[config.mk]
export PLATFORM = ihp-sg13g2
export DESIGN_NAME = adder_share_arbiter
export DESIGN_NICKNAME = d
export VERILOG_FILES = /design/src/rtl/adder_share_arbiter.sv
export SDC_FILE = /design/constraint.sdc
export NUM_CORES = 1
export LEC_CHECK = 0
export BUFFER_PORTS_ARGS = -buffer_cell sg13g2_buf_2
export CORE_MARGIN = 20
export CORE_UTILIZATION = 45
export CTS_BUF_LIST = sg13g2_buf_4 sg13g2_buf_8 sg13g2_buf_16
export CTS_CLUSTER_DIAMETER = 100
export DETAILED_ROUTE_END_ITERATION = 12
export MAX_ROUTING_LAYER = Metal4
export PLACE_DENSITY = 0.72
export SYNTH_ARGS = -nofsm -noshare
export SYNTH_HDL_FRONTEND = slang
export SYNTH_SLANG_ARGS = --single-unit
export TNS_END_PERCENT = 30
[constraint.sdc]
create_clock -name clk -period 1.8 [get_ports clk]
set_input_delay 0.18 -clock clk [delete_from_list [all_inputs] [get_ports clk]]
set_output_delay 0.18 -clock clk [all_outputs]
set_load 0.01 [all_outputs]
[src/rtl/adder_share_arbiter.sv]
// Round-robin arbiter that time-shares one W-bit adder among NREQ requesters.
// A one-entry result register (EMPTY/FULL) feeds a valid/ready response port.

module adder_share_arbiter #(
    parameter int NREQ = 4,
    parameter int W    = 4,
    parameter int IDW  = 2,
    parameter int CNTW = 8
) (
    input  logic                clk,
    input  logic                rst,
    input  logic [NREQ-1:0]     req,
    input  logic [NREQ*W-1:0]   op_a,
    input  logic [NREQ*W-1:0]   op_b,
    output logic [NREQ-1:0]     gnt,
    output logic                rsp_valid,
    input  logic                rsp_ready,
    output logic [IDW-1:0]      rsp_id,
    output logic [W-1:0]        rsp_sum,
    output logic                rsp_ovf,
    output logic [CNTW-1:0]     ovf_count
);

    typedef enum logic {
        EMPTY = 1'b0,
        FULL  = 1'b1
    } state_t;

    state_t          r_state;
    state_t          w_nextState;
    logic [IDW-1:0]  r_ptr;
    logic [IDW-1:0]  r_id;
    logic [W-1:0]    r_sum;
    logic            r_ovf;
    logic [CNTW-1:0] r_ovfCount;

    logic            w_canIssue;
    logic            w_found;
    logic            w_grant;
    logic [IDW-1:0]  w_winner;
    logic [IDW-1:0]  w_nextPtr;
    int              w_scanIdx;
    logic [W-1:0]    w_opA;
    logic [W-1:0]    w_opB;
    logic [W:0]      w_sum;

    // Scan req starting at the pointer and wrapping; the first set bit wins.
    always_comb begin
        w_found   = 1'b0;
        w_winner  = '0;
        w_scanIdx = 0;
        for (int k = 0; k < NREQ; k++) begin
            w_scanIdx = int'(r_ptr) + k;
            if (w_scanIdx >= NREQ) begin
                w_scanIdx = w_scanIdx - NREQ;
            end
            if (!w_found && req[w_scanIdx]) begin
                w_found  = 1'b1;
                w_winner = IDW'(w_scanIdx);
            end
        end
    end

    assign w_canIssue = (r_state == EMPTY) || rsp_ready;
    assign w_grant    = !rst && w_canIssue && w_found;
    assign w_nextPtr  = (w_winner == IDW'(NREQ - 1)) ? '0 : w_winner + 1'b1;

    always_comb begin
        gnt = '0;
        if (w_grant) begin
            gnt[w_winner] = 1'b1;
        end
    end

    assign w_opA = op_a[w_winner*W +: W];
    assign w_opB = op_b[w_winner*W +: W];
    assign w_sum = {1'b0, w_opA} + {1'b0, w_opB};

    always_comb begin
        w_nextState = r_state;
        case (r_state)
            EMPTY:   if (w_grant) w_nextState = FULL;
            FULL:    if (rsp_ready && !w_grant) w_nextState = EMPTY;
            default: w_nextState = EMPTY;
        endcase
    end

    always_ff @(posedge clk or posedge rst) begin
        if (rst) begin
            r_state <= EMPTY;
        end else begin
            r_state <= w_nextState;
        end
    end

    // The result register reloads on any grant; an accept without a grant
    // only empties the FSM and leaves the old payload in place.
    always_ff @(posedge clk or posedge rst) begin
        if (rst) begin
            r_ptr <= '0;
            r_id  <= '0;
            r_sum <= '0;
            r_ovf <= 1'b0;
        end else if (w_grant) begin
            r_ptr <= w_nextPtr;
            r_id  <= w_winner;
            r_sum <= w_sum[W-1:0];
            r_ovf <= w_sum[W];
        end
    end

    always_ff @(posedge clk or posedge rst) begin
        if (rst) begin
            r_ovfCount <= '0;
        end else if (rsp_valid && rsp_ready && r_ovf && (r_ovfCount != {CNTW{1'b1}})) begin
            r_ovfCount <= r_ovfCount + 1'b1;
        end
    end

    assign rsp_valid = (r_state == FULL);
    assign rsp_id    = r_id;
    assign rsp_sum   = r_sum;
    assign rsp_ovf   = r_ovf;
    assign ovf_count = r_ovfCount;

endmodule

==> flow_summary.toml, run 1 <==
[drt]
route.detailed.drc = 0
avgViaCountPerCell = 5.63
postRouteAntennaNets = 0
num_vias = 1036
firstDrtPassIters = 4
wl_per_cell_um = 25.0
drt_iter0_drc = 37
wirelength_um = 4600

[logic_synthesis]
ys_ff_latch = 18
yosysTopAreaCellShare = 0.420
syn_nets = 155
synth_area_leaders = "dfrbpq_1, mux4_1, xnor2_1"
synth_cell_type_count = 25
seq_area_frac_synth = 0.420
syn_avg_cell_area_um2 = 18.1
syn-instance-count = 116
ys.warnings.count = 1
synth_area_um2 = 2100
synth_largest_area_cell = "dfrbpq_1"

[worst_setup_path]
reg2regPathDepth = 8
startpoint_type = "register"
critical_path.startpoint = "r_ptr[1]"
r2r_setup_slack_ns = 0.18
worst_r2r_endpoint = "rsp_ovf"
critPathKind = "register to primary output"
crit_end = "gnt[3]"
required_ns = 1.62
reg2reg_from = "r_ptr[1]"
path_max_fanout = 7
end_kind = "primary output"
cp.arrival_ns = 1.44

[layout]
n_antenna_cell = 0
syn_to_final_growth_pct = 27.7
nets = 223
final_cells = 184
fillers = 244
layout-drive-gt1-share = 0.348
multi_input_area_um2 = 1100
seqCellArea_um2 = 882

[power_and_ir_drop]
vdd_ir_drop_max_v = 0.00841
power.leakage_nw = 118
p_total_mw = 1.55
power_density_nw_per_um2 = 579

[global_route]
grt_use_total = 0.0814
grt_pass1_wl_um = 7580
grt_pass1_vias = 1152
grt_overflow = 0
grt_max_degree = 9
antenna_found_initial = 0

[floorplan]
rows = 17
die-area_um2 = 11700
die_w_um = 108
start_util = 0.483
io-pin-count = 59
taps = 0
die_y_um = 108
coreArea_um2 = 4350

[cts]
cts_sinks = 18
htree_levels = 2
numCtsBuffers = 5
ctsHoldBuffers = 0
post_cts_resized = 0
root_buffer = "buf_4"
cts.path.max_buffers = 2
clk_latency_ns = 0.18
post_cts.repair.setup_buffers = 0
cts_tree = "built"
clkTransAtPathRegs_ns = 0.04

[placement]
dpl.cell_count = 177
place_congestion = 0.752
port_buffers = 58
hpwl_um = 3940

[run]
maxCapViolCount = 0

[timing]
rsz0062_at_grt = "false"
fin_tns_setup_ns = 0
relSlewSlack = 0.901
fin_crit_ns = 1.62
worst_pin_slew_ns = 0.248
period_share = 0.898
drv_fanout = 0
final_max_slew_viol_count = 0
finalSetupViolations = 0
fmax_mhz = 619
clock_skew_ns = 0.00200
hold_viol = 0

[min_path]
hold_path.startpoint = "rst"
worstHoldPathType = "input pin to register"

[outcome]
status = "complete, no violations"
## through the flow
| step | hold slack (ns) | area (µm²) | worst slack (ns) | utilization |
|---|---|---|---|---|
| 6_report | 0.159 | 2680 | 0.184 | 0.616 |
| 3_3_place_gp | 0.272 | 2600 | 0.235 | 0.597 |
| 5_1_grt | 0.153 | 2680 | 0.0566 | 0.616 |
| 4_1_cts | 0.154 | 2680 | 0.183 | 0.616 |
| 2_1_floorplan | 0.263 | 2100 | 0.327 | - |
| 3_5_place_dp | 0.281 | 2600 | 0.185 | 0.597 |
## layer usage
layer	vias to the layer above	track usage	wire [µm]
Metal4	0	0	24
Metal5	-	-	0
Metal2	462	0.136	2230
Metal1	570	-	-
Metal3	4	0.101	2340
## cell families after synthesis
group	share of synthesized area
AO/OA/AOI/OAI	0.0950
multiplexers	0.162
buffers and inverters	0.0579
AND/OR/NAND/NOR	0.182
XOR/XNOR	0.0830
flip-flops	0.420
## where the power goes
part	total [mW]	switching [mW]	internal, mW
logic	0.586	0.270	0.316
registers	0.774	0.0605	0.714
clock network	0.192	0.0865	0.105
## worst max-delay path, cell delays in order (launching register included)
cell,delay (ns)
dfrbpq_1,0.22
mux2_1,0.18
a221oi_1,0.15
buf_2,0.21
buf_1,0.20
nand2_1,0.13
nor2_1,0.08
buf_2,0.10
## cells in the final DEF, fill, tap and decap left out
master	n
nand2_1	15
xor2_1	2
a21oi_1	4
and2_1	1
nor3_1	2
nand2b_1	4
buf_1	7
buf_4	5
and3_1	2
mux2_1	2
nand3_1	5
xnor2_1	10
a21o_1	1
nor4_1	1
dfrbpq_1	18
buf_2	59
nor2_1	7
o21ai_1	11
or2_1	1
a22oi_1	2
nor2b_1	5
a221oi_1	2
nand4_1	2
mux4_1	8
inv_1	8
## Yosys cell counts
library cell	count
buf_1	2
nor2b_1	5
a22oi_1	2
nand3_1	5
a21o_1	1
and3_1	2
xnor2_1	10
nor2_1	7
buf_16	1
a21oi_1	4
xor2_1	2
nand4_1	2
buf_4	2
nand2_1	15
and2_1	1
dfrbpq_1	18
mux4_1	8
o21ai_1	11
mux2_1	2
inv_1	6
nand2b_1	4
nor4_1	1
nor3_1	2
or2_1	1
a221oi_1	2
## cell type report
cell class | count | area share
flip-flops and latches | 18 | 0.329
inverters | 6 | 0.0122
clock inverters | 2 | 0.00406
clock buffers | 5 | 0.0271
multi-input cells | 87 | 0.409
repair buffers | 66 | 0.219
## worst min path at each step
| stage | to | slack [ns] | cells past startpoint |
|---|---|---|---|
| 2_1_floorplan | rsp_valid | 0.26 | 1 |
| 3_3_place_gp | rsp_sum[0] | 0.27 | 2 |
| 3_5_place_dp | rsp_sum[1] | 0.28 | 2 |
| 4_1_cts | rsp_valid | 0.15 | 2 |
| 5_1_grt | rsp_valid | 0.15 | 2 |
| 6_report | rsp_valid | 0.16 | 2 |
## sequential cells by signal, summed over array words and instances (netlist names)
| register | flops |
|---|---|
| r_ptr | 2 |
| ovf_count | 8 |
| rsp_sum | 4 |
| rsp_ovf | 1 |
| rsp_valid | 1 |
| rsp_id | 2 |
No activity file was read; power rests on OpenSTA's default activity.
==> run 2, diff against run 1 <==
==> constraint.sdc (replaced) <==
create_clock -name clk -period 1.8 [get_ports clk]
set_input_delay 0.36 -clock clk [delete_from_list [all_inputs] [get_ports clk]]
set_output_delay 0.36 -clock clk [all_outputs]
set_load 0.01 [all_outputs]
==> run 2 against run 1 <==
Against the previous run:
- total power grew 2.2%
- critical path depth is the same
- highest routed layer unchanged
- design area grew 2.4%
- first-iteration DRC count grew 32%
- fmax shrank 3.0%
- sequential cell count is the same
- largest power group unchanged
- global-route usage shrank 0.12 points
==> flow_summary.toml, run 2 (same netlist as run 1, synthesis figures left out) <==
[drt]
route.detailed.drc = 0
wl_per_cell_um = 25.5
wirelength_um = 4850
postRouteAntennaNets = 0
firstDrtPassIters = 4
avgViaCountPerCell = 5.66
drt_iter0_drc = 49
num_vias = 1076

[layout]
largest_reg_flops = 8
syn_to_final_growth_pct = 30.8
nets = 229
n_antenna_cell = 0
layout_commonest_cell = "buf_2"
layout_common_cells = "buf_2, dfrbpq_1, nand2_1"
layout-drive-gt1-share = 0.353

[worst_setup_path]
worst_r2r_endpoint = "rsp_sum[3]"
critPathKind = "register to primary output"
cp.arrival_ns = 1.31
startpoint_type = "register"
required_ns = 1.44
end_kind = "primary output"
reg2regPathDepth = 9
r2r_setup_slack_ns = 0.14
reg2reg_from = "r_ptr[1]"
path_max_fanout = 7

[floorplan]
coreArea_um2 = 4350
io-pin-count = 59
rows = 17
start_util = 0.483
die-area_um2 = 11700
taps = 0
die_w_um = 108
die_y_um = 108

[power_and_ir_drop]
p_clk_frac = 0.122
p_int_mw = 1.16
p_seq_frac = 0.492
switchingPower_uw = 429
power_density_nw_per_um2 = 578
vdd_ir_drop_max_v = 0.00560
power.leakage_nw = 119
p_total_mw = 1.59
switching_share = 0.271
pwr-share-comb = 0.386

[timing]
fin_tns_setup_ns = 0
fmax_mhz = 600
finalSetupViolations = 0
worst_pin_slew_ns = 0.231
fin_crit_ns = 1.67
drv_fanout = 0
hold_viol = 0
period_share = 0.926
relSlewSlack = 0.908
rsz0062_at_grt = "false"
final_max_slew_viol_count = 0
clock_skew_ns = 0.00310

[global_route]
grt_use_total = 0.0802
grt_max_degree = 9
grt_overflow = 0
antenna_found_initial = 0
grt_pass1_vias = 1133
grt_pass1_wl_um = 7370

[cts]
cts_tree = "built"
clk_latency_ns = 0.18
root_buffer = "buf_4"
numCtsBuffers = 5
htree_levels = 2
cts.path.max_buffers = 2
clkTransAtPathRegs_ns = 0.04
cts_sinks = 18

[min_path]
whs_endpoint = "rsp_sum[1]"
hold_depth = 2
worstHoldPathType = "register to register"
hold_path.startpoint = "rsp_sum[1]"

[run]
maxCapViolCount = 0

[placement]
place_congestion = 0.764
hpwl_um = 4030
port_buffers = 58

[outcome]
status = "complete, no violations"
[run 2: how the worst max path moves through the flow]
stage              from         end  slack [ns]  cells after the start
2_1_floorplan    req[0]     rsp_ovf        0.22                      9
3_3_place_gp     req[2]  rsp_sum[3]        0.08                     10
3_5_place_dp     req[0]  rsp_sum[3]        0.07                     10
4_1_cts        r_ptr[1]      gnt[1]        0.05                      7
5_1_grt        r_ptr[1]      gnt[1]        0.02                      7
6_report       r_ptr[1]      gnt[1]        0.13                      7
[run 2: layer usage]
metal	share of wire	routed length, µm	vias up	GRT usage
Metal3	0.48	2350	2	0.0993
Metal2	0.51	2500	493	0.135
Metal5	0	0	-	-
Metal1	-	-	581	-
Metal4	0.0014	7	0	0
[run 2: layout make-up]
cell class	instances	area (µm²)
repair buffers	72	648
fillers	220	1600
clock buffers	5	72.6
clock inverters	2	10.9
inverters	6	32.7
flip-flops and latches	18	882
multi-input cells	87	1100
[run 2: power groups by stage]
stage	registers, mW	logic, mW	clock network [mW]
CTS	0.784	0.602	0.197
finish	0.780	0.613	0.193
global placement	0.778	0.588	0
global route	0.796	0.666	0.214
floorplan	0.791	0.414	0
detailed placement	0.787	0.602	0
[run 2: stage by stage]
stage | setup WS (ns) | instance area (µm²) | cells | hold slack (ns) | util
6_report | 0.134 | 2750 | 190 | 0.283 | 0.631
5_1_grt | 0.0150 | 2750 | 190 | 0.314 | 0.631
2_1_floorplan | 0.221 | 2100 | 116 | 0.287 | -
3_3_place_gp | 0.0781 | 2620 | 178 | 0.272 | 0.602
3_5_place_dp | 0.0671 | 2620 | 178 | 0.281 | 0.602
4_1_cts | 0.0496 | 2710 | 185 | 0.288 | 0.622
[run 2: worst max-delay path, stage by stage, from the launching register on]
cell and delay [ns]:
dfrbpq_1 0.22, mux2_1 0.18, a221oi_1 0.19, buf_8 0.13, buf_2 0.12, nand2_2 0.08
nor2_1 0.08, buf_2 0.11
[run 2: what timing repair did]
action	CTS	global route
setup buffers	0	5
endpoints found under the setup margin	1	2
hold buffers	0	0
pin swaps	0	1
gates cloned	0	0
gates resized for setup	1	1
==> run 3, diff against run 2 <==
--- a/config.mk
+++ b/config.mk
@@ -7,12 +7,12 @@
 export LEC_CHECK = 0
 export BUFFER_PORTS_ARGS = -buffer_cell sg13g2_buf_2
 export CORE_MARGIN = 20
-export CORE_UTILIZATION = 45
+export CORE_UTILIZATION = 48
 export CTS_BUF_LIST = sg13g2_buf_4 sg13g2_buf_8 sg13g2_buf_16
 export CTS_CLUSTER_DIAMETER = 100
 export DETAILED_ROUTE_END_ITERATION = 12
 export MAX_ROUTING_LAYER = Metal4
-export PLACE_DENSITY = 0.72
+export PLACE_DENSITY = 0.76
 export SYNTH_ARGS = -nofsm -noshare
 export SYNTH_HDL_FRONTEND = slang
 export SYNTH_SLANG_ARGS = --single-unit
==> run 3 against run 2 <==
Against the previous run:
- largest cell class unchanged
- via count shrank 3.4%
- wire length shrank 2.9%
- global-route usage grew 0.48 points
- clock skew is essentially flat
- worst hold slack gained 0.0026 ns
- highest routed layer unchanged
- critical endpoint unchanged
- critical path depth is the same
==> flow_summary.toml, run 3 (same netlist as run 1, synthesis figures left out) <==
[worst_setup_path]
required_ns = 1.44
critPathKind = "register to primary output"
worst_r2r_endpoint = "rsp_ovf"
path_max_fanout = 7
reg2regPathDepth = 8
r2r_setup_slack_ns = 0.23
cp.arrival_ns = 1.33
end_kind = "primary output"
startpoint_type = "register"
reg2reg_from = "r_ptr[1]"

[global_route]
grt_max_degree = 9
antenna_found_initial = 0
grt_overflow = 0
grt_pass1_wl_um = 7370
grt_use_total = 0.0850
grt_pass1_vias = 1156

[floorplan]
taps = 0
die_y_um = 106
rows = 16
die_w_um = 106
start_util = 0.528
coreArea_um2 = 3980
io-pin-count = 59
die-area_um2 = 11300

[timing]
fin_tns_setup_ns = 0
fin_crit_ns = 1.69
drv_fanout = 0
finalSetupViolations = 0
period_share = 0.937
relSlewSlack = 0.909
clock_skew_ns = 0.00299
final_max_slew_viol_count = 0
rsz0062_at_grt = "false"
hold_viol = 0
fmax_mhz = 593
worst_pin_slew_ns = 0.228
finalWorstSetupSlack_ns = 0.113

[placement]
place_area_um2 = 2630
dp_slack_ns = 0.0840
hpwl_um = 4050
dpl.cell_count = 177
port_buffers = 58
place_congestion = 0.784

[cts]
clkTransAtPathRegs_ns = 0.04
root_buffer = "buf_4"
cts_sinks = 18
numCtsBuffers = 5
clk_latency_ns = 0.18
htree_levels = 2
cts_tree = "built"
cts.path.max_buffers = 2
post_cts.repair.setup_buffers = 0

[drt]
firstDrtPassIters = 4
postRouteAntennaNets = 0
route.detailed.drc = 0
wirelength_um = 4710
avgViaCountPerCell = 5.65
drt_iter0_drc = 61
wl_per_cell_um = 25.6
num_vias = 1039

[power_and_ir_drop]
power.leakage_nw = 97.2
p_total_mw = 1.57
power_density_nw_per_um2 = 580
vdd_ir_drop_max_v = 0.00365

[layout]
syn_to_final_growth_pct = 29.2
n_antenna_cell = 0
largest_reg_flops = 8
final_cells = 184
stdcell_area_um2 = 2710
fillers = 194
layout_commonest_cell = "buf_2"
layout_common_cells = "buf_2, dfrbpq_1, nand2_1"
layout-drive-gt1-share = 0.359
nets = 223

[min_path]
hold_depth = 2
whs_endpoint = "rsp_id[1]"
worstHoldPathType = "register to register"
hold_path.startpoint = "rsp_id[1]"

[run]
maxCapViolCount = 0

[outcome]
status = "complete, no violations"
run 3: worst max-delay path, stage by stage (launching register included):
cell	delay (ns)
dfrbpq_1	0.22
mux2_1	0.18
a221oi_1	0.21
buf_8	0.15
buf_2	0.13
nand2_1	0.10
nor2_1	0.07
buf_2	0.10
run 3: final cells by class:
cell class,count,area (µm²),share of cell area
clock buffer,5,72.6,0.0268
sequential,18,882,0.325
multi-input combinational,87,1100,0.404
clock inverter,2,10.9,0.00401
timing repair buffer,66,619,0.228
inverter,6,32.7,0.0120
run 3: per-stage QoR:
step	utilization	hold WS [ns]
after floorplan	-	0.287
after CTS	0.682	0.288
after global placement	0.661	0.271
after detailed placement	0.661	0.276
final	0.682	0.286
after global routing	0.682	0.304
run 3: timing repair:
action	4_1_cts	5_1_grt
hold buffers	0	0
resized for setup	0	1
endpoints found under the setup margin	0	2
hold endpoints to repair	0	0
run 3: worst max path at each step:
stage                  start         end  slack (ns)  cells past startpoint
floorplan             req[0]     rsp_ovf        0.22                      9
global placement      req[2]  rsp_sum[3]        0.09                     10
detailed placement    req[2]  rsp_sum[3]        0.08                     10
CTS                 r_ptr[1]      gnt[1]        0.04                      7
global route        r_ptr[1]      gnt[1]       0.009                      7
finish              r_ptr[1]      gnt[1]        0.11                      7
run 3: report_power, final:
group	total, mW	internal (mW)	switching [mW]
logic	0.604	0.332	0.271
registers	0.778	0.714	0.0646
clock network	0.192	0.105	0.0868
run 3: metal layers:
| layer | part of all wire | wire length (µm) | vias up | GRT usage |
|---|---|---|---|---|
| Metal3 | 0.50 | 2340 | 6 | 0.105 |
| Metal4 | 0.0042 | 20 | 0 | 0 |
| Metal5 | 0 | 0 | - | - |
| Metal1 | - | - | 571 | - |
| Metal2 | 0.50 | 2350 | 462 | 0.143 |
